Note: the PDK is modified. The flow below ran on IHP SG13G2 with a modified .lib file, in which the cells' delays, pin capacitances and power were randomly rescaled. The results are therefore not those of the original IHP SG13G2. The other PDK files (.lef, .gds, wire RC) are unchanged.

--- src/rtl/sound_pkg.sv ---
// sound_pkg: shared sound codes, sequencer state enum and default timing values
package sound_pkg;

    // Sound codes, shared with the downstream sound_controller
    localparam logic [1:0] CODE_PING = 2'b00;
    localparam logic [1:0] CODE_PONG = 2'b01;
    localparam logic [1:0] CODE_GO   = 2'b10;
    localparam logic [1:0] CODE_STOP = 2'b11;

    // Width of the half-period divider counter
    localparam int DIV_W = 16;

    // Default timing for a 12 MHz clock
    localparam int DEF_TICK_DIV   = 12000;
    localparam int DEF_NOTE_TICKS = 50;
    localparam int DEF_DIV_PING   = 6000;
    localparam int DEF_DIV_PONG   = 12000;
    localparam int DEF_DIV_LO     = 24000;
    localparam int DEF_DIV_HI     = 3000;

    typedef enum logic [1:0] {
        IDLE   = 2'd0,
        NOTE_A = 2'd1,
        NOTE_B = 2'd2
    } state_t;

    // go/stop are two-note chirps; ping/pong are single long notes
    function automatic logic is_chirp(input logic [1:0] c);
        return c[1];
    endfunction

endpackage

--- src/rtl/sound_half_period_div.sv ---
// sound_half_period_div: loadable 16-bit half-period divider with clear and toggle strobe
//
// Ports:
//   clk   system clock
//   rstn  asynchronous active-low reset
//   clr   restart the count from 0 at the next edge (overrides en)
//   en    count enable
//   div   half-period length in clk cycles (>= 1), may change on the fly
//   tog   strobe in the last cycle of each half-period
module sound_half_period_div
    import sound_pkg::*;
(
    input  logic             clk,
    input  logic             rstn,
    input  logic             clr,
    input  logic             en,
    input  logic [DIV_W-1:0] div,
    output logic             tog
);

    logic [DIV_W-1:0] cnt;

    assign tog = en && !clr && cnt == div - 1'b1;

    always_ff @(posedge clk or negedge rstn) begin
        if (!rstn)
            cnt <= '0;
        else if (clr)
            cnt <= '0;
        else if (en)
            cnt <= tog ? '0 : cnt + 1'b1;
    end

endmodule

--- src/rtl/sound_tone_gen.sv ---
// sound_tone_gen: turns a play strobe plus sound code into a timed square-wave tone
//
// Ports:
//   clk    system clock
//   rstn   asynchronous active-low reset
//   play   one-cycle request strobe
//   code   sound code sampled with play (00 ping, 01 pong, 10 go, 11 stop)
//   mute   silences sound from the next edge; sequencing continues
//   sound  registered square-wave tone
//   busy   high while a sound is sequencing
//   done   one-cycle pulse when a sound completes naturally
//
// Build option SOUND_QUEUE_EN: play while busy is held in a one-entry
// pending buffer and started after the current sound finishes, instead of
// aborting the current sound.
module sound_tone_gen
    import sound_pkg::*;
#(
    parameter int TICK_DIV   = DEF_TICK_DIV,
    parameter int NOTE_TICKS = DEF_NOTE_TICKS,
    parameter int DIV_PING   = DEF_DIV_PING,
    parameter int DIV_PONG   = DEF_DIV_PONG,
    parameter int DIV_LO     = DEF_DIV_LO,
    parameter int DIV_HI     = DEF_DIV_HI
) (
    input  logic       clk,
    input  logic       rstn,
    input  logic       play,
    input  logic [1:0] code,
    input  logic       mute,
    output logic       sound,
    output logic       busy,
    output logic       done
);

    localparam int TW = TICK_DIV > 1 ? $clog2(TICK_DIV) : 1;
    localparam int NW = $clog2(2 * NOTE_TICKS);
    localparam logic [TW-1:0] TICK_M1  = TW'(TICK_DIV - 1);
    localparam logic [NW-1:0] LONG_M1  = NW'(2 * NOTE_TICKS - 1);
    localparam logic [NW-1:0] SHORT_M1 = NW'(NOTE_TICKS - 1);

    state_t           state, state_n;
    logic [1:0]       code_q, start_code, eff_code;
    logic [TW-1:0]    tick_cnt;
    logic [NW-1:0]    note_cnt;
    logic [DIV_W-1:0] div_sel;
    logic             idle, start, chirp, tick_wrap, note_end, last, tog;
    logic             phase, phase_n, done_q;

    assign idle  = state == IDLE;
    assign chirp = is_chirp(code_q);

`ifdef SOUND_QUEUE_EN
    logic       pend_v;
    logic [1:0] pend_c;

    // A new sound only starts from IDLE; a direct play beats the pending one
    assign start      = idle && (play || pend_v);
    assign start_code = play ? code : pend_c;

    always_ff @(posedge clk or negedge rstn) begin
        if (!rstn) begin
            pend_v <= 1'b0;
            pend_c <= CODE_PING;
        end else if (start) begin
            pend_v <= 1'b0;
        end else if (play) begin
            pend_v <= 1'b1;
            pend_c <= code;
        end
    end
`else
    // Any play, busy or not, (re)starts the sequence
    assign start      = play;
    assign start_code = code;
`endif

    assign tick_wrap = !idle && tick_cnt == TICK_M1;
    assign note_end  = tick_wrap && note_cnt == ((state == NOTE_A && !chirp) ? LONG_M1 : SHORT_M1);
    assign last      = note_end && (state == NOTE_B || !chirp);

    // The second chirp note swaps go/stop, which swaps the LO/HI divider
    assign eff_code = state == NOTE_B ? {code_q[1], ~code_q[0]} : code_q;

    always_comb begin
        div_sel = eff_code == CODE_PING ? DIV_W'(DIV_PING) :
                  eff_code == CODE_PONG ? DIV_W'(DIV_PONG) :
                  eff_code == CODE_GO   ? DIV_W'(DIV_LO)   : DIV_W'(DIV_HI);
    end

    sound_half_period_div u_div (
        .clk  (clk),
        .rstn (rstn),
        .clr  (start || note_end),
        .en   (!idle),
        .div  (div_sel),
        .tog  (tog)
    );

    always_ff @(posedge clk or negedge rstn) begin
        if (!rstn)
            state <= IDLE;
        else
            state <= state_n;
    end

    always_comb begin
        state_n = start                                  ? NOTE_A :
                  (note_end && state == NOTE_A && chirp) ? NOTE_B :
                  last                                   ? IDLE   : state;
    end

    // Every note starts on the high phase; finishing drops it low
    always_comb begin
        phase_n = start || (note_end && !last) ? 1'b1 :
                  last                         ? 1'b0 :
                  tog                          ? ~phase : phase;
    end

    always_ff @(posedge clk or negedge rstn) begin
        if (!rstn) begin
            code_q   <= CODE_PING;
            tick_cnt <= '0;
            note_cnt <= '0;
            phase    <= 1'b0;
            sound    <= 1'b0;
            done_q   <= 1'b0;
        end else begin
            code_q   <= start ? start_code : code_q;
            tick_cnt <= (start || note_end || idle || tick_wrap) ? '0 : tick_cnt + 1'b1;
            note_cnt <= (start || note_end || idle) ? '0 : tick_wrap ? note_cnt + 1'b1 : note_cnt;
            phase    <= phase_n;
            sound    <= phase_n && !mute && state_n != IDLE;
            done_q   <= last && !start;
        end
    end

    always_comb begin
`ifdef SOUND_QUEUE_EN
        busy = !idle || pend_v;
`else
        busy = !idle;
`endif
        done = done_q;
    end

endmodule

--- config.mk ---
export PLATFORM = ihp-sg13g2
export DESIGN_NAME = sound_tone_gen
export DESIGN_NICKNAME = d
export VERILOG_FILES = /design/src/rtl/sound_pkg.sv /design/src/rtl/sound_half_period_div.sv /design/src/rtl/sound_tone_gen.sv
export SDC_FILE = /design/constraint.sdc
export NUM_CORES = 1
export LEC_CHECK = 0
export BUFFER_PORTS_ARGS = -buffer_cell sg13g2_buf_2
export CORE_MARGIN = 24
export CORE_UTILIZATION = 42
export DETAILED_ROUTE_END_ITERATION = 12
export LIB_FILES = /design/modified/sg13g2_stdcell_typ_1p20V_25C.lib
export PLACE_DENSITY = 0.68
export SYNTH_ARGS = -nofsm -noshare
export SYNTH_HDL_FRONTEND = slang
export SYNTH_SLANG_ARGS = --single-unit
export TNS_END_PERCENT = 30
--- constraint.sdc ---
create_clock -name clk -period 2.2 [get_ports clk]
set_input_delay 0.11 -clock clk [delete_from_list [all_inputs] [get_ports clk]]
set_output_delay 0.11 -clock clk [all_outputs]
set_load 0.03 [all_outputs]
--- ihp-sg13g2_excerpts/config.mk ---
# From ihp-sg13g2/config.mk (excerpt)
# A value set with ?= is a default, which the design's own settings replace.
export DONT_USE_CELLS += \
sg13g2_lgcp_1 \
sg13g2_sighold \
sg13g2_slgcp_1 \
sg13g2_dfrbp_2
export IO_PLACER_V ?= Metal2
export IO_PLACER_H ?= Metal3
export CORE_MARGIN ?= 17.5
export PLACE_DENSITY ?= 0.65
export MIN_ROUTING_LAYER    ?= Metal2
export MAX_ROUTING_LAYER    ?= Metal5
--- ihp-sg13g2_excerpts/tech.lef ---
# From ihp-sg13g2/lef/sg13g2_tech.lef (excerpt)
LAYER Metal2
  TYPE ROUTING ;
  DIRECTION VERTICAL ;
  PITCH 0.48 ;
  WIDTH 0.20 ;
END Metal2
LAYER Metal3
  TYPE ROUTING ;
  DIRECTION HORIZONTAL ;
  PITCH 0.42 ;
  WIDTH 0.20 ;
END Metal3
LAYER Metal4
  TYPE ROUTING ;
  DIRECTION VERTICAL ;
  PITCH 0.48 ;
  WIDTH 0.20 ;
END Metal4
LAYER Metal5
  TYPE ROUTING ;
  DIRECTION HORIZONTAL ;
  PITCH 0.42 ;
  WIDTH 0.20 ;
END Metal5
# From ihp-sg13g2/lef/sg13g2_stdcell.lef (excerpt)
SITE CoreSite
  CLASS CORE ;
  SIZE 0.48 BY 3.78 ;
END CoreSite
--- ihp-sg13g2_excerpts/setRC.tcl ---
# From ihp-sg13g2/setRC.tcl (excerpt)
# Resistance in kohm and capacitance in pF, per um of wire. Final timing uses extracted values instead.
set_layer_rc -layer Metal2 -resistance 2.53519E-03 -capacitance 1.69121E-04
set_layer_rc -layer Metal3 -resistance 1.54329E-03 -capacitance 1.82832E-04
set_layer_rc -layer Metal4 -resistance 6.31424E-04 -capacitance 1.66454E-04
set_layer_rc -layer Metal5 -resistance 6.84051E-04 -capacitance 8.57431E-05
set_wire_rc -signal -resistance 2.07259E-03 -capacitance 1.73072E-04
set_wire_rc -clock -resistance 2.48603E-03 -capacitance 1.44812E-04
--- ihp-sg13g2_excerpts/modified/cells.lib ---
/* Modified .lib (not the original IHP SG13G2 values) */
/* An excerpt, not the whole library; the values are the modified ones that the flow read. It holds,
   for a selection of cell families, the type with the most total area after synthesis of the first
   run. Some cells of the worst setup path after layout of the first run are included. Delay tables
   are given for some arcs of that path, cut to the rows and columns near its slews and loads. Where
   several tables fit an arc's edges, the slowest sets its delay; tables that set no delay on this
   path are left out. Further tables are examples, with their first few index points only.
   Everything else is left out. */
/* /design/modified/sg13g2_stdcell_typ_1p20V_25C.lib (modified) */
library (sg13g2_stdcell_typ_1p20V_25C) {
  delay_model : table_lookup;
  capacitive_load_unit (1,pf);
  leakage_power_unit : "1pW";
  time_unit : "1ns";
  voltage_unit : "1V";
  input_threshold_pct_fall : 50;
  input_threshold_pct_rise : 50;
  nom_voltage : 1.2;
  output_threshold_pct_fall : 50;
  output_threshold_pct_rise : 50;
  slew_lower_threshold_pct_fall : 20;
  slew_lower_threshold_pct_rise : 20;
  slew_upper_threshold_pct_fall : 80;
  slew_upper_threshold_pct_rise : 80;
  power_lut_template (POWER_7x7ds1) {
    variable_1 : input_transition_time;
    variable_2 : total_output_net_capacitance;
  }
  lu_table_template (TIMING_DELAY_7x7ds1) {
    variable_1 : input_net_transition;
    variable_2 : total_output_net_capacitance;
  }
  power_lut_template (passive_POWER_7x1ds1) {
    variable_1 : input_transition_time;
  }
  cell (sg13g2_a21oi_1) {
    area : 9.072;
    cell_leakage_power : 70.9757;
    pin (Y) {
      direction : "output";
      function : "!((A1*A2)+B1)";
      timing () {
        related_pin : "A2";
        timing_sense : negative_unate;
        timing_type : combinational;
        cell_fall (TIMING_DELAY_7x7ds1) {
          index_1 ("0.0186, 0.0966, 0.174, 0.3294");
          index_2 ("0.001, 0.0234, 0.039");
          values ( \
            "0.0424146, 0.134096, 0.196185", \
            "0.0703494, 0.170316, 0.23292", \
            "0.0887122, 0.201685, 0.26681", \
            "0.114252, 0.253419, 0.326109" \
          );
        }
      }
    }
    pin (A1) {
      direction : "input";
      capacitance : 0.00340573;
    }
    pin (A2) {
      direction : "input";
      capacitance : 0.00344592;
    }
    pin (B1) {
      direction : "input";
      capacitance : 0.00325247;
    }
  }
  cell (sg13g2_and2_1) {
    area : 9.072;
    cell_leakage_power : 70.1811;
    pin (X) {
      direction : "output";
      function : "(A*B)";
      timing () {
        related_pin : "A";
        timing_sense : positive_unate;
        timing_type : combinational;
        cell_rise (TIMING_DELAY_7x7ds1) {
          index_1 ("0.0186, 0.0966");
          index_2 ("0.001, 0.0234");
          values ( \
            "0.0609937, 0.124275", \
            "0.0906082, 0.154785" \
          );
        }
      }
    }
    pin (A) {
      direction : "input";
      capacitance : 0.00213575;
    }
    pin (B) {
      direction : "input";
      capacitance : 0.00213034;
    }
  }
  cell (sg13g2_buf_1) {
    area : 7.2576;
    cell_leakage_power : 58.468;
    pin (X) {
      direction : "output";
      function : "A";
      timing () {
        related_pin : "A";
        timing_sense : positive_unate;
        timing_type : combinational;
        cell_fall (TIMING_DELAY_7x7ds1) {
          index_1 ("0.0186, 0.0966, 0.174");
          index_2 ("0.0234, 0.039");
          values ( \
            "0.102496, 0.135635", \
            "0.135029, 0.168231", \
            "0.155291, 0.188596" \
          );
        }
      }
    }
    pin (A) {
      direction : "input";
      capacitance : 0.0026029;
    }
  }
  cell (sg13g2_dfrbpq_1) {
    area : 48.9888;
    cell_leakage_power : 255.258;
    pin (Q) {
      direction : "output";
      function : "IQ";
      timing () {
        related_pin : "CLK";
        timing_sense : non_unate;
        timing_type : rising_edge;
        cell_rise (TIMING_DELAY_7x7ds1) {
          index_1 ("0.0186, 0.0966, 0.174");
          index_2 ("0.001, 0.0234, 0.039");
          values ( \
            "0.106292, 0.150658, 0.180113", \
            "0.13184, 0.176597, 0.206131", \
            "0.149295, 0.19397, 0.223496" \
          );
        }
      }
    }
    pin (CLK) {
      direction : "input";
      capacitance : 0.00268659;
      internal_power () {
        rise_power (passive_POWER_7x1ds1) {
          index_1 ("0.0186, 0.0966, 0.174");
          values ( \
            "0.00983165, 0.00948784, 0.00951134" \
          );
        }
      }
    }
    pin (D) {
      direction : "input";
      capacitance : 0.00137703;
    }
    pin (RESET_B) {
      direction : "input";
      capacitance : 0.00493406;
    }
    ff (IQ,IQN) {
      clear : "RESET_B'";
      clocked_on : "CLK";
      next_state : "D";
    }
  }
  cell (sg13g2_inv_1) {
    area : 5.4432;
    cell_leakage_power : 24.5712;
    pin (Y) {
      direction : "output";
      function : "!(A)";
      timing () {
        related_pin : "A";
        timing_sense : negative_unate;
        timing_type : combinational;
        cell_rise (TIMING_DELAY_7x7ds1) {
          index_1 ("0.0186, 0.0966");
          index_2 ("0.001, 0.0234");
          values ( \
            "0.0215929, 0.0891417", \
            "0.0418251, 0.133748" \
          );
        }
      }
    }
    pin (A) {
      direction : "input";
      capacitance : 0.00338359;
    }
  }
  cell (sg13g2_mux2_1) {
    area : 18.144;
    cell_leakage_power : 128.096;
    pin (X) {
      direction : "output";
      function : "(!S*A0)+(S*A1)";
      timing () {
        related_pin : "S";
        timing_sense : negative_unate;
        timing_type : combinational;
        when : "(A0 * !A1)";
        cell_fall (TIMING_DELAY_7x7ds1) {
          index_1 ("0.174, 0.3294");
          index_2 ("0.001, 0.0234");
          values ( \
            "0.187468, 0.251378", \
            "0.217069, 0.28107" \
          );
        }
      }
    }
    pin (A0) {
      direction : "input";
      capacitance : 0.00342008;
    }
    pin (A1) {
      direction : "input";
      capacitance : 0.00354807;
    }
    pin (S) {
      direction : "input";
      capacitance : 0.00621188;
    }
  }
  cell (sg13g2_nand2_1) {
    area : 7.2576;
    cell_leakage_power : 44.6851;
    pin (Y) {
      direction : "output";
      function : "!(A*B)";
    }
    pin (A) {
      direction : "input";
      capacitance : 0.00331882;
    }
    pin (B) {
      direction : "input";
      capacitance : 0.00342484;
    }
  }
  cell (sg13g2_nand2b_2) {
    area : 14.5152;
    pin (Y) {
      direction : "output";
      function : "!(!A_N*B)";
      timing () {
        related_pin : "B";
        timing_sense : negative_unate;
        timing_type : combinational;
        cell_fall (TIMING_DELAY_7x7ds1) {
          index_1 ("0.0186, 0.0966");
          index_2 ("0.001, 0.0468");
          values ( \
            "0.0241969, 0.113604", \
            "0.0427226, 0.149931" \
          );
        }
      }
    }
    pin (A_N) {
      direction : "input";
      capacitance : 0.00252963;
    }
    pin (B) {
      direction : "input";
      capacitance : 0.00645801;
    }
  }
  cell (sg13g2_nor2_1) {
    area : 7.2576;
    cell_leakage_power : 33.1694;
    pin (Y) {
      direction : "output";
      function : "!(A+B)";
      timing () {
        related_pin : "A";
        timing_sense : negative_unate;
        timing_type : combinational;
        cell_rise (TIMING_DELAY_7x7ds1) {
          index_1 ("0.0186, 0.0966");
          index_2 ("0.001, 0.0234");
          values ( \
            "0.0276856, 0.114125", \
            "0.043303, 0.134666" \
          );
        }
      }
      internal_power () {
        related_pin : "B";
        rise_power (POWER_7x7ds1) {
          index_1 ("0.0186, 0.0966");
          index_2 ("0.001, 0.0234, 0.039");
          values ( \
            "0.00141704, 0.00168208, 0.00168367", \
            "0.00136412, 0.0015214, 0.00154393" \
          );
        }
      }
    }
    pin (A) {
      direction : "input";
      capacitance : 0.00288865;
    }
    pin (B) {
      direction : "input";
      capacitance : 0.00277311;
    }
  }
  cell (sg13g2_o21ai_1) {
    area : 9.072;
    cell_leakage_power : 68.3856;
    pin (Y) {
      direction : "output";
      function : "!((A1+A2)*B1)";
      timing () {
        related_pin : "B1";
        timing_sense : negative_unate;
        timing_type : combinational;
        when : "(!A1 * A2)";
        cell_rise (TIMING_DELAY_7x7ds1) {
          index_1 ("0.0186, 0.0966");
          index_2 ("0.001, 0.0234");
          values ( \
            "0.0290945, 0.115288", \
            "0.0554911, 0.163454" \
          );
        }
      }
    }
    pin (A1) {
      direction : "input";
      capacitance : 0.00276467;
    }
    pin (A2) {
      direction : "input";
      capacitance : 0.00273929;
    }
    pin (B1) {
      direction : "input";
      capacitance : 0.0026319;
    }
  }
  cell (sg13g2_or3_1) {
    area : 12.7008;
    cell_leakage_power : 93.8807;
    pin (X) {
      direction : "output";
      function : "(A+B+C)";
    }
    pin (A) {
      direction : "input";
      capacitance : 0.00282771;
    }
    pin (B) {
      direction : "input";
      capacitance : 0.00275512;
    }
    pin (C) {
      direction : "input";
      capacitance : 0.00261936;
    }
  }
  cell (sg13g2_or4_1) {
    area : 14.5152;
    pin (X) {
      direction : "output";
      function : "(A+B+C+D)";
      timing () {
        related_pin : "B";
        timing_sense : positive_unate;
        timing_type : combinational;
        cell_fall (TIMING_DELAY_7x7ds1) {
          index_1 ("0.0186, 0.0966, 0.174");
          index_2 ("0.001, 0.0234");
          values ( \
            "0.190391, 0.281671", \
            "0.218244, 0.309688", \
            "0.23904, 0.331125" \
          );
        }
      }
    }
    pin (A) {
      direction : "input";
      capacitance : 0.00282076;
    }
    pin (B) {
      direction : "input";
      capacitance : 0.00272189;
    }
    pin (C) {
      direction : "input";
      capacitance : 0.00268619;
    }
    pin (D) {
      direction : "input";
      capacitance : 0.0025967;
    }
  }
  cell (sg13g2_xnor2_1) {
    area : 14.5152;
    pin (Y) {
      direction : "output";
      function : "!(A^B)";
      timing () {
        related_pin : "B";
        timing_sense : non_unate;
        timing_type : combinational;
        cell_rise (TIMING_DELAY_7x7ds1) {
          index_1 ("0.0186, 0.0966, 0.174");
          index_2 ("0.001, 0.0234, 0.039");
          values ( \
            "0.0527968, 0.201835, 0.302661", \
            "0.0844918, 0.24217, 0.34332", \
            "0.10437, 0.280557, 0.382792" \
          );
        }
      }
    }
    pin (A) {
      direction : "input";
      capacitance : 0.00674615;
    }
    pin (B) {
      direction : "input";
      capacitance : 0.00610597;
    }
  }
  cell (sg13g2_xor2_1) {
    area : 14.5152;
    cell_leakage_power : 81.3195;
    pin (X) {
      direction : "output";
      function : "(A^B)";
      internal_power () {
        related_pin : "B";
        rise_power (POWER_7x7ds1) {
          index_1 ("0.0186, 0.0966, 0.174");
          index_2 ("0.001, 0.0234, 0.039");
          values ( \
            "0.00586302, 0.00551756, 0.00533895", \
            "0.00528805, 0.00524224, 0.00512685", \
            "0.00515962, 0.0051771, 0.00509241" \
          );
        }
      }
    }
    pin (A) {
      direction : "input";
      capacitance : 0.00689432;
    }
    pin (B) {
      direction : "input";
      capacitance : 0.00616273;
    }
  }
}
The following results are with the modified .lib, not the original.
# [Word level (Yosys, flattened, before mapping)]
# Cells that the tools add are included.
[word_totals] register_bits=44 in_bits=6 output_inout_bits=3 word_cells=66
[classes] n_addsub=4 eq_ne=8 mux=17 bitwise_logic=2 reduce_logical=27
[op_table] op="16-bit two-way mux" n=3
[op_table] op="15-bit two-way mux" n=3
[op_table] op="7-bit two-way mux" n=3
[op_table] op="16-bit by 1-bit adder with 16-bit output (second input constant)" n=1
[op_table] op="16-bit equality test" n=1
[op_table] op="15-bit by 1-bit subtractor with 16-bit output (second input constant)" n=1
[op_table] op="14-bit by 1-bit adder with 14-bit output (second input constant)" n=1
[op_table] op="14-bit equality test (second input constant)" n=1
[op_table] op="14-bit two-way mux" n=1
[op_table] op="1-bit logical AND" n=12
[op_table] op="7-bit by 1-bit adder with 7-bit output (second input constant)" n=1
[op_table] op="7-bit equality test" n=1
[op_table] op="1-bit zero test" n=6
[op_table] op="2-bit two-way mux" n=3
[op_table] op="1-bit logical OR" n=5
[op_table] op="2-bit by 1-bit equality test with 1-bit output (second input constant)" n=2
[op_table] op="2-bit equality test (second input constant)" n=2
[op_table] op="2-bit zero test" n=2
[op_table] op="1-bit two-way mux" n=4
[op_table] op="2-bit nonzero test" n=2
[op_table] op="2-bit by 1-bit inequality test with 1-bit output (second input constant)" n=1
[op_table] op="1-bit inverter" n=2

# [Longest topological paths before layout]
# Gate-level depths: netlist of the first run.
[logic_depth] depth_word=14 ltp_mapped=9 ltp_nobuf=8

# [Cells and area by module]
# A second synthesis of the first run with hierarchy kept.
[unflattened] hier_cells=324 hier_area_um2=5118.3
[modules_own_cells] module="sound_tone_gen" n_inst=1 cells_per_inst=156 area_each_um2=2630.8
[modules_own_cells] module="sound_half_period_div" n_inst=1 cells_per_inst=168 area_each_um2=2487.5

# [Worst setup path after synthesis of the first run]
# OpenSTA, ideal clock, no wires.
[synth_path] path_type="flip-flop to flip-flop" startpoint="register state[0]" endpoint="register u_div.cnt[10]" arrival_time_ns=1.259 required_ns=2.119 slack_ns=0.860 path_stages_with_launch=9 synth_period_minus_slack_ns=1.340 cell_sequence="dfrbpq_1 > nand2b_2 > xnor2_1 > mux2_1 > or4_1 > or3_1 > buf_4 > a221oi_1 > nor2_1"
[synth_between] elab_chain_cells=12 word_cells_on_any_way=26 cone_classes="1 x add/sub; 7 x eq/ne; 8 x mux; 10 x reduce/logical"
[synth_rtl] element="start, declared" line_no="sound_tone_gen.sv:42" source="state_t state, state_n;"
[synth_rtl] element="start signal, assigned" line_no="sound_tone_gen.sv:104" source="state <= state_n;"
[synth_rtl] element="2-bit equality test / 2-bit by 1-bit equality test with 1-bit output (equally long branches)" line_no="sound_tone_gen.sv:83, sound_tone_gen.sv:79"
[synth_rtl] element="1-bit two-way mux / 1-bit logical AND (equally long branches)" line_no="sound_tone_gen.sv:83, sound_tone_gen.sv:79"
[synth_rtl] element="2-bit equality test / 7-bit two-way mux (equally long branches)" line_no="sound_tone_gen.sv:88, sound_tone_gen.sv:79"
[synth_rtl] element="15-bit two-way mux / 7-bit equality test (equally long branches)" line_no="sound_tone_gen.sv:88, sound_tone_gen.sv:79"
[synth_rtl] element="15-bit two-way mux / 1-bit logical AND (equally long branches)" line_no="sound_tone_gen.sv:87, sound_tone_gen.sv:79"
[synth_rtl] element="15-bit two-way mux / 1-bit logical OR (equally long branches)" line_no="sound_tone_gen.sv:86, sound_tone_gen.sv:94"
[synth_rtl] element="15-bit by 1-bit subtractor with 16-bit output / 1-bit zero test (equally long branches)" line_no="sound_half_period_div.sv:23" source="assign tog = en && !clr && cnt == div - 1'b1;"
[synth_rtl] element="16-bit equality test / 1-bit logical AND (equally long branches)" line_no="sound_half_period_div.sv:23"
[synth_rtl] element="1-bit logical AND" line_no="sound_half_period_div.sv:23"
[synth_rtl] element="16-bit two-way mux" line_no="sound_half_period_div.sv:31" source="cnt <= tog ? '0 : cnt + 1'b1;"
[synth_rtl] element="16-bit two-way mux" line_no="sound_half_period_div.sv:30" source="else if (en)"
[synth_rtl] element="16-bit two-way mux" line_no="sound_half_period_div.sv:28" source="else if (clr)"
[synth_rtl] element="end signal, assigned" line_no="sound_half_period_div.sv:31"
[synth_rtl] element="end, declared" line_no="sound_half_period_div.sv:21" source="logic [DIV_W-1:0] cnt;"
# Several ways; a longest one is shown, not always the timed one. The select of a mux whose other input is x is not followed.
# A chain may end at the register's enable or synchronous reset.

# [Worst setup path in the final report of the first run]
[layout_path] startpoint="register state[1]" endpoint="register u_div.cnt[4]"
# Same word-level chain as after synthesis.

# [Use of the excerpt's cells after synthesis of the first run]
[synth_cell_usage] cell="dfrbpq_1" n=44 total_area_um2=2155.5
[synth_cell_usage] cell="nor2_1" n=36 total_area_um2=261.3
[synth_cell_usage] cell="xor2_1" n=15 total_area_um2=217.7
[synth_cell_usage] cell="nand2_1" n=29 total_area_um2=210.5
[synth_cell_usage] cell="a21oi_1" n=21 total_area_um2=190.5
[synth_cell_usage] cell="xnor2_1" n=12 total_area_um2=174.2
[synth_cell_usage] cell="and2_1" n=12 total_area_um2=108.9
[synth_cell_usage] cell="inv_1" n=14 total_area_um2=76.2
[synth_cell_usage] cell="mux2_1" n=4 total_area_um2=72.6
[synth_cell_usage] cell="buf_1" n=9 total_area_um2=65.3
[synth_cell_usage] cell="o21ai_1" n=7 total_area_um2=63.5
[synth_cell_usage] cell="or3_1" n=2 total_area_um2=25.4
[synth_cell_usage] cell="nand2b_2" n=1 total_area_um2=14.5
[synth_cell_usage] cell="or4_1" n=1 total_area_um2=14.5
[synth_cell_usage] cell="other types (13)" n=71 total_area_um2=736.6
[synth_cell_usage] cell="all cells" n=278 total_area_um2=4387.2

# [Cell delays on the worst setup path of the routed design of the first run]
# Extracted parasitics: loads include the wires, and delays are computed at the effective capacitance, not at the whole load.
[layout_path_start] path_type="flip-flop to flip-flop" launch_clk_at_ns=0.2224
[layout_arcs] cell="dfrbpq_1" arc="CLK -> Q" edge_in_out="rise -> rise" wire_delay_in_ns=0.0000 in_slew_ns=0.0443 load_cap_pF=0.0307 arc_delay_ns=0.1727
[layout_arcs] cell="nand2b_2" arc="B -> Y" edge_in_out="rise -> fall" wire_delay_in_ns=0.0005 in_slew_ns=0.0885 load_cap_pF=0.0205 arc_delay_ns=0.0854
[layout_arcs] cell="xnor2_1" arc="B -> Y" edge_in_out="fall -> rise" wire_delay_in_ns=0.0002 in_slew_ns=0.0711 load_cap_pF=0.0286 arc_delay_ns=0.2624
[layout_arcs] cell="mux2_1" arc="S -> X" edge_in_out="rise -> fall" wire_delay_in_ns=0.0004 in_slew_ns=0.2876 load_cap_pF=0.0036 arc_delay_ns=0.2164
[layout_arcs] cell="or4_1" arc="B -> X" edge_in_out="fall -> fall" wire_delay_in_ns=0.0000 in_slew_ns=0.0358 load_cap_pF=0.0075 arc_delay_ns=0.2230
[layout_arcs] cell="or3_1" arc="B -> X" edge_in_out="fall -> fall" wire_delay_in_ns=0.0001 in_slew_ns=0.0577 load_cap_pF=0.0403 arc_delay_ns=0.2710
[layout_arcs] cell="buf_1" arc="A -> X" edge_in_out="fall -> fall" wire_delay_in_ns=0.0006 in_slew_ns=0.1474 load_cap_pF=0.0282 arc_delay_ns=0.1584
[layout_arcs] cell="o21ai_1" arc="B1 -> Y" edge_in_out="fall -> rise" wire_delay_in_ns=0.0002 in_slew_ns=0.0893 load_cap_pF=0.0054 arc_delay_ns=0.0740
[layout_arcs] cell="a21oi_1" arc="A2 -> Y" edge_in_out="rise -> fall" wire_delay_in_ns=0.0000 in_slew_ns=0.0980 load_cap_pF=0.0040 arc_delay_ns=0.0842
[layout_path_end] arrival_time_ns=1.7720 required_ns=2.3375 slack_ns=0.5656

The following results are with the modified .lib, not the original.
==> results.cfg, run 1 <==
[status]
outcome = complete, no violations

[cts]
cts_tree = done
clockRootBuffer = buf_4
clock_path_buffers = 2
cts.clk_slew.worst_paths_ps = 40
cts_hold_buf = 1
clock_sinks = 44
clock_latency_ps = 220
cts_resized = 0
cts_setup_buffers = 0
cts_buffers = 9
htreeDepth = 3

[setup_path]
r2r_end = u_div.cnt[4]
setup.worst_path.end_class = flop
cp_top_family = simple AND/OR/NAND/NOR gates
cp_slowest_stage_delay_ps = 270
cp_cell_sequence = nand2b_2 -> xnor2_1 -> mux2_1 -> or4_1 -> or3_1 -> buf_1 -> o21ai_1 -> a21oi_1
worstReg2RegStart = state[1]
cp_data_required_time_ps = 2340
cp_num_buf_inv = 1
r2r_slack_ps = 570
worstPathArrival_ps = 1770
critPathSlowestCell = or3_1
critPathKind = reg2reg
worstSetupStartpointType = flop
crit_fanout = 8
reg2regPathDepth = 8

[synth]
synthesis.nets = 284
ys_types = 27
yosys_most_used_dff = dfrbpq_1
synth_most_common_cell = dfrbpq_1
syn_avg_cell_area_um2 = 15.8
synth_area_leaders = dfrbpq_1 49%, nor2_1 6.0%, xor2_1 5.0%, nand2_1 4.8%, a21oi_1 4.3%
netlist.area_leader.share_pct = 49.1
synth_area_mm2 = 0.00439
ys_seq_elements = 44
ys_warn_count = 1
yosysSeqAreaShare_pct = 49.1
synth_top_cells_by_count = 44 x dfrbpq_1, 36 x nor2_1, 29 x nand2_1
yosysTopAreaCell = dfrbpq_1
syn_inst = 278

[placed_design]
placed_cells = 296
gp_congestion = 0.434
portBuffers = 8
dp_hpwl_mm = 4.99

[route]
dr.pass1.iters = 4
wl_per_cell_um = 21.3
ant_nets = 0
wl_mm = 6.61
drt_iter0_markers = 134
drt-vias-per-instance = 6.36
num_vias = 1973
drcViolationCount = 0

[worst_hold_path]
min_to = code_q[1]
hold_path_depth = 3
hold_start = code[1]
hold_class = in2reg

[sta]
relSlewSlack_pct = 88.3
period_share_pct = 74.3
max_freq_mhz = 612
tightestPinTransition_ps = 293
hold_violations = 0
finalSetupViolations = 0
maxSlewViolCount = 0
drv_fanout = 0
layout_min_cycle_time_ps = 1630
worst_clock_skew_ps = 6.00
finalSetupTns_ps = 0
rsz0062_at_grt = no

[die]
start_util_pct = 43.9
die_y_um = 150
core_mm2 = 0.0100
nWellTaps = 0
dieArea_mm2 = 0.0226
fp-row-count = 26
die_w_um = 150
io_pins = 9

[grt]
grt_pass1_wl_mm = 11.5
gr-usage-all-layers_pct = 4.47
antenna_found_initial = 0
grt_pass1_vias = 1990
overflow = 0
grt_max_degree = 9

[job]
cap_violations = 0

[finish]
layout.cells.non_filler = 310
drive_gt1_share_pct = 7.10
syn2layout_area_growth_pct = 7.32
n_antenna_cell = 0
fillers = 591
nets = 314

[pwr]
powerDensity_mw_per_mm2 = 283
peakVddDrop_v = 0.00227
p_leak_nw = 176
[cell usage in the layout, fill, tap and decap left out, drive strengths merged, types with 2 or more instances in the layout]
cell type	synthesis	layout
and4	4	4
nand4	8	8
nor2b	2	2
nor2	36	36
nand2b	5	5
nor4	9	9
dfrbpq	44	44
o21ai	7	7
a21o	2	2
mux2	4	4
nand3	12	12
nand2	29	29
buf	10	41
and3	4	4
inv	14	14
xnor2	12	12
and2	12	12
or3	2	2
a221oi	2	2
or2	2	2
nor3	20	20
a21oi	21	21
xor2	15	15
[worst max-delay path by stage]
stage	cells past startpoint	endpoint	slack (ps)	from
after global routing	9	u_div.cnt[13]	380	state[1]
after floorplan	8	u_div.cnt[10]	860	state[0]
after detailed placement	8	u_div.cnt[4]	590	state[0]
after global placement	8	u_div.cnt[5]	610	state[0]
after CTS	8	u_div.cnt[4]	580	state[1]
final	8	u_div.cnt[4]	570	state[1]
[power by group]
part           internal [W]  switching, W
Sequential         0.000968    0.00000933
Combinational     0.0000157     0.0000347
Clock              0.000129      0.000177
Total               0.00111      0.000221
[layer usage]
layer   wire [um]  track usage, %  vias up
Metal1          -               -     1053
Metal2       3530            11.2      876
Metal3       2880            7.08       44
Metal4        199          0.0827        0
Metal5          0               0        -
[area by class of cell]
cell class	count	area [um2]	area share, %
clock buffers	13	167	3.55
inverters	14	76.2	1.62
multi-input cells	210	2080	44.1
flip-flops and latches	44	2160	45.8
repair buffers	29	234	4.97
[logic make-up (layout without fill, tap and decap cells)]
group                  count (synthesis)  in the layout  synth area share [%]
AO/OA/AOI/OAI                         33             33                  7.28
XOR/XNOR                              27             27                  8.93
buffers and inverters                 24             56                  3.56
flip-flops                            44             44                  49.1
multiplexers                           4              4                  1.65
AND/OR/NAND/NOR                      146            146                  29.4
[tightest hold or removal path, cell delays in order]
cell and delay (ps):
buf_2 50, nand2_1 30, o21ai_1 40
[registers in the layout (all words and copies together) (netlist names)]
name	cells
state	2
sound	1
code_q	2
u_div.cnt	16
done	1
tick_cnt	14
note_cnt	7
phase	1
[metrics by stage]
step           power (W)  utilization (%)  worst slack (ps)  cell area [um2]  hold slack (ps)
2_1_floorplan    0.00101                -               860             4390              149
3_3_place_gp     0.00104             45.2               615             4530              185
3_5_place_dp     0.00104             45.2               589             4530              199
4_1_cts          0.00135             47.1               581             4710             18.6
5_1_grt          0.00139             47.1               376             4710             20.7
6_report         0.00133             47.1               566             4710             29.2
Power figures use the tool's default switching activity.
==> run 2: changes to the inputs <==
ABC_AREA = 1   (was not set)
PLACE_DENSITY = 0.71   (was 0.68)
clock period = 1.4 ns   (was 2.2 ns; I/O delays follow)
The following results are with the modified .lib, not the original.
==> results.cfg, run 2 <==
[finish]
n_antenna_cell = 0
nets = 338
mostFrequentLayoutCell = nor2_1
largest_reg_flops = 16
syn2layout_area_growth_pct = 7.08
largest_register = u_div.cnt
fillers = 602
fin_area_mm2 = 0.00469
reg_top3 = u_div.cnt x16, tick_cnt x14, note_cnt x7
final_cell_mix = 78 x nor2_1, 46 x nor3_1, 44 x dfrbpq_1
layout.cells.non_filler = 334
drive_gt1_share_pct = 15.6

[placed_design]
placed_area_mm2 = 0.00446
gp_congestion = 0.458
dp_hpwl_mm = 5.00
placed_cells = 317
portBuffers = 8

[synth]
synth_most_common_cell = nor2_1
synth-xor-area-share_pct = 1.99
yosysTopAreaCell = dfrbpq_1
synth_compound_area_share_pct = 2.36
netlist.area_leader.share_pct = 49.2
ys_warn_count = 1
synth_comb_area_leader = simple AND/OR/NAND/NOR gates
yosysSeqAreaShare_pct = 49.2
synth_area_mm2 = 0.00438
synth_area_leaders = dfrbpq_1 49%, nor2_1 13%, nor3_1 9.5%, inv_1 4.8%, nor3_2 4.1%
synth-simple-area-share_pct = 39.1
ys_types = 24
synthesis.nets = 309
syn_inst = 303
yosys_most_used_dff = dfrbpq_1
synth_top_cells_by_count = 78 x nor2_1, 46 x nor3_1, 44 x dfrbpq_1
ys_seq_elements = 44
muxShareOfSynthArea_pct = 0
syn_avg_cell_area_um2 = 14.5

[die]
start_util_pct = 43.8
dieArea_mm2 = 0.0225
fp-row-count = 26
core_mm2 = 0.0100
die_y_um = 150
io_pins = 9
nWellTaps = 0
die_w_um = 150

[sta]
drv_fanout = 0
tightestPinTransition_ps = 197
max_freq_mhz = 917
rsz0062_at_grt = no
layout_min_cycle_time_ps = 1090
relSlewSlack_pct = 92.2
finalSetupViolations = 0
maxSlewViolCount = 0
hold_violations = 0
period_share_pct = 77.9
worst_clock_skew_ps = 4.84
finalSetupTns_ps = 0
hold-worst-slack_ps = 41.9

[route]
wl_metal4_um = 70
wl_metal3_mm = 3.01
top_layer_used = Metal4
drt-vias-per-instance = 5.79
num_vias = 1933
wl_mm = 6.41
drt_iter0_markers = 110
dr.pass1.iters = 4
metal2Wirelength_mm = 3.33
wl_per_cell_um = 19.2
drcViolationCount = 0
ant_nets = 0

[setup_path]
cp_data_required_time_ps = 1540
setup.worst_path.end_class = flop
crit_fanout = 8
worstReg2RegStart = state[1]
startpoint = state[1]
critPathKind = reg2reg
worstSetupStartpointType = flop
worstPathArrival_ps = 1230

[status]
outcome = complete, no violations

[cts]
htreeDepth = 3
clock_path_buffers = 2
clockRootBuffer = buf_4
cts_tree = done
cts.clk_slew.worst_paths_ps = 40
cts_buffers = 9
clock_latency_ps = 220
clock_sinks = 44
cts_setup_buffers = 0

[pwr]
p_int_w = 0.00179
powerDensity_mw_per_mm2 = 463
peakVddDrop_v = 0.00846
clockPowerShare_pct = 22.2
switching_share_pct = 17.6
power_frac_seq_pct = 72.3
p_leak_nw = 175
combPwrFrac_pct = 5.5
power.switching_w = 0.000382

[grt]
antenna_found_initial = 0
gr-usage-all-layers_pct = 4.24
grt_pass1_wl_mm = 11.0
grt_max_degree = 9
grt_pass1_vias = 1975
overflow = 0

[job]
cap_violations = 0

[worst_hold_path]
hold_class = in2async
## run 2: worst paths after layout
path / depth (start not counted) / slack, ps / to
setup / recovery: 13 / 310 / u_div.cnt[6]
setup reg to reg: 13 / 310 / u_div.cnt[6]
max in group asynchronous: 3 / 920 / code_q[0]
min in group clk: 1 / 190 / tick_cnt[0]
hold reg to reg: 1 / 190 / tick_cnt[0]
hold / removal: 1 / 40 / tick_cnt[0]
## run 2: stage by stage
step / power, W / worst slack (ps) / util [%]
after detailed placement: 0.00170 / 309 / 44.6
after floorplan: 0.00167 / 530 / -
after global placement: 0.00170 / 325 / 44.6
after global routing: 0.00226 / 150 / 46.9
after CTS: 0.00219 / 298 / 46.9
final: 0.00217 / 310 / 46.9
## run 2: cell families after synthesis
family / after synthesis
AND/OR/NAND/NOR: 194
buffers and inverters: 48
flip-flops: 44
AO/OA/AOI/OAI: 11
XOR/XNOR: 6
## run 2: what timing repair did
action | 4_1_cts | 5_1_grt
hold buffers | 4 | 0
endpoints found under the hold margin | 4 | 0
resized for setup | 0 | 0
## run 2: critical path, stage by stage, from the launching register on
cell and delay (ps):
dfrbpq_1 160, inv_4 50, nor2_1 70, nor2_1 50
nor3_1 110, nor2b_1 40, nor2_1 40, nand2_1 60
nor2_1 50, nand2_1 70, nor2_2 40, nand2b_2 100
buf_2 150, nor2b_1 40
## run 2: final cells by class
class	count	area, um2	share of cell area (%)
Clock buffer	13	167	3.56
Inverter	44	252	5.37
Multi-Input combinational cell	211	1910	40.6
Sequential cell	44	2160	45.9
Timing Repair Buffer	22	214	4.56
## run 2: power by group through the flow
stage | Sequential [W] | Combinational, W | Clock [W]
global placement | 0.00159 | 0.000111 | 0
detailed placement | 0.00159 | 0.000114 | 0
finish | 0.00157 | 0.000119 | 0.000483
floorplan | 0.00159 | 0.0000780 | 0
CTS | 0.00157 | 0.000120 | 0.000495
global route | 0.00157 | 0.000137 | 0.000549
## run 2: per-layer routing
| metal | up-vias | global-route usage [%] |
|---|---|---|
| Metal1 | 1054 | - |
| Metal2 | 864 | 9.96 |
| Metal3 | 15 | 7.28 |
| Metal4 | 0 | 0 |
| Metal5 | - | 0 |
==> run 3: changes to the inputs <==
clock period = 1 ns   (was 1.4 ns; I/O delays follow)
The following results are with the modified .lib, not the original.
==> results.cfg, run 3 (synthesized netlist as in run 2, its figures left out) <==
[route]
drt-vias-per-instance = 5.63
ant_nets = 0
drcViolationCount = 0
wl_metal3_mm = 3.18
wl_metal4_um = 121
wl_per_cell_um = 19.5
metal2Wirelength_mm = 3.66
dr.pass1.iters = 5
drt_iter0_markers = 125
wl_mm = 6.96
num_vias = 2009

[setup_path]
cp_data_required_time_ps = 1150
worstSetupStartpointType = flop
cp_slowest_stage_delay_ps = 140
worstPathArrival_ps = 1090
critPathSlowestCell = dfrbpq_1
setup.worst_path.end_class = flop
critPathKind = reg2reg
cp_cell_sequence = nand2_2 -> nor4_2 -> buf_2 -> nand2_1 -> nor4_2 -> nand2_2 -> nor3_2 -> nand2_1 -> nor2b_1 -> nor3_1
startpoint = tick_cnt[0]
worstReg2RegStart = tick_cnt[0]
crit_fanout = 4
reg2regPathDepth = 10

[finish]
largest_reg_flops = 16
fillers = 596
n_antenna_cell = 0
nets = 361
layout.cells.non_filler = 357
final_cell_mix = 73 x nor2_1, 42 x nor3_1, 35 x dfrbpq_1
reg_top3 = u_div.cnt x16, tick_cnt x14, note_cnt x7
largest_register = u_div.cnt
drive_gt1_share_pct = 24.6
syn2layout_area_growth_pct = 14.3
mostFrequentLayoutCell = nor2_1

[grt]
grt_max_degree = 9
grt_pass1_wl_mm = 11.5
antenna_found_initial = 0
overflow = 0
gr-usage-all-layers_pct = 4.58
grt_pass1_vias = 2039

[cts]
clock_sinks = 44
cts_buffers = 9
htreeDepth = 3
clockRootBuffer = buf_4
clock_path_buffers = 2
clock_latency_ps = 230
cts_tree = done
cts.clk_slew.worst_paths_ps = 40

[sta]
finalSetupTns_ps = 0
finalSetupViolations = 0
relSlewSlack_pct = 92.1
tightestPinTransition_ps = 199
maxSlewViolCount = 0
worst_clock_skew_ps = 8.00
hold_violations = 0
drv_fanout = 0
layout_min_cycle_time_ps = 941
max_freq_mhz = 1060
period_share_pct = 94.1

[placed_design]
dp_hpwl_mm = 5.13
gp_congestion = 0.459
placed_cells = 332
portBuffers = 8

[die]
dieArea_mm2 = 0.0225
core_mm2 = 0.0100
nWellTaps = 0
die_y_um = 150
fp-row-count = 26
start_util_pct = 43.8
die_w_um = 150
io_pins = 9

[worst_hold_path]
hold_class = in2async

[pwr]
peakVddDrop_v = 0.00464
powerDensity_mw_per_mm2 = 620
p_leak_nw = 166

[status]
outcome = complete, no violations

[job]
cap_violations = 0
run 3: cell types whose count changed in the layout (fill, tap and decap cells not counted), sizes merged:
cell  change
buf      +23
run 3: worst max-delay path: cells and delay by family, from the launching register on:
kind | cells | cell delay (ps)
simple gates | 9 | 620
flops | 1 | 140
buf+inv | 1 | 110
run 3: worst paths after layout:
kind,end,slack [ps]
min in group clk,tick_cnt[0],190
worst max-delay path,tick_cnt[13],60
worst min-delay path,tick_cnt[1],20
worst min register to register,tick_cnt[0],190
max in group asynchronous,u_div.cnt[8],650
worst max register to register,tick_cnt[13],60
run 3: power by group:
group | internal, W | switching, W | total (W)
combinational | 0.0000637 | 0.000124 | 0.000188
clock | 0.000285 | 0.000415 | 0.000700
sequential | 0.00218 | 0.0000407 | 0.00222
total | 0.00253 | 0.000580 | 0.00311
run 3: repair_timing:
action	in CTS	in global routing
pin swaps	0	7
hold buffers	4	0
gates resized for setup	1	31
setup buffers	0	8
endpoints found under the setup margin	1	25
endpoints found under the hold margin	5	0
run 3: final cells by class:
type                    instances  area, um2  area share [%]
clock buffers                  13        167            3.33
inverters                      44        269            5.36
multi-input cells             211       1970            39.4
flip-flops and latches         44       2170            43.4
repair buffers                 45        428            8.55
run 3: metrics by stage:
stage          area (um2)  hold WS (ps)  setup slack [ps]  util [%]  total power [W]
5_1_grt              5010          4.21             -11.9      50.1          0.00324
2_1_floorplan        4380          86.6               130         -          0.00233
3_5_place_dp         4600           179              5.94      46.0          0.00240
4_1_cts              4830          20.6              2.26      48.3          0.00312
3_3_place_gp         4600           176              29.2      46.0          0.00240
6_report             5010          21.8              59.1      50.1          0.00311
run 3: layer usage:
metal   vias up  GRT usage, %  part of all wire (%)
Metal5        -             0                     0
Metal1     1102             -                     -
Metal2      882          11.0                    53
Metal4        0             0                   1.7
Metal3       25          7.71                    46
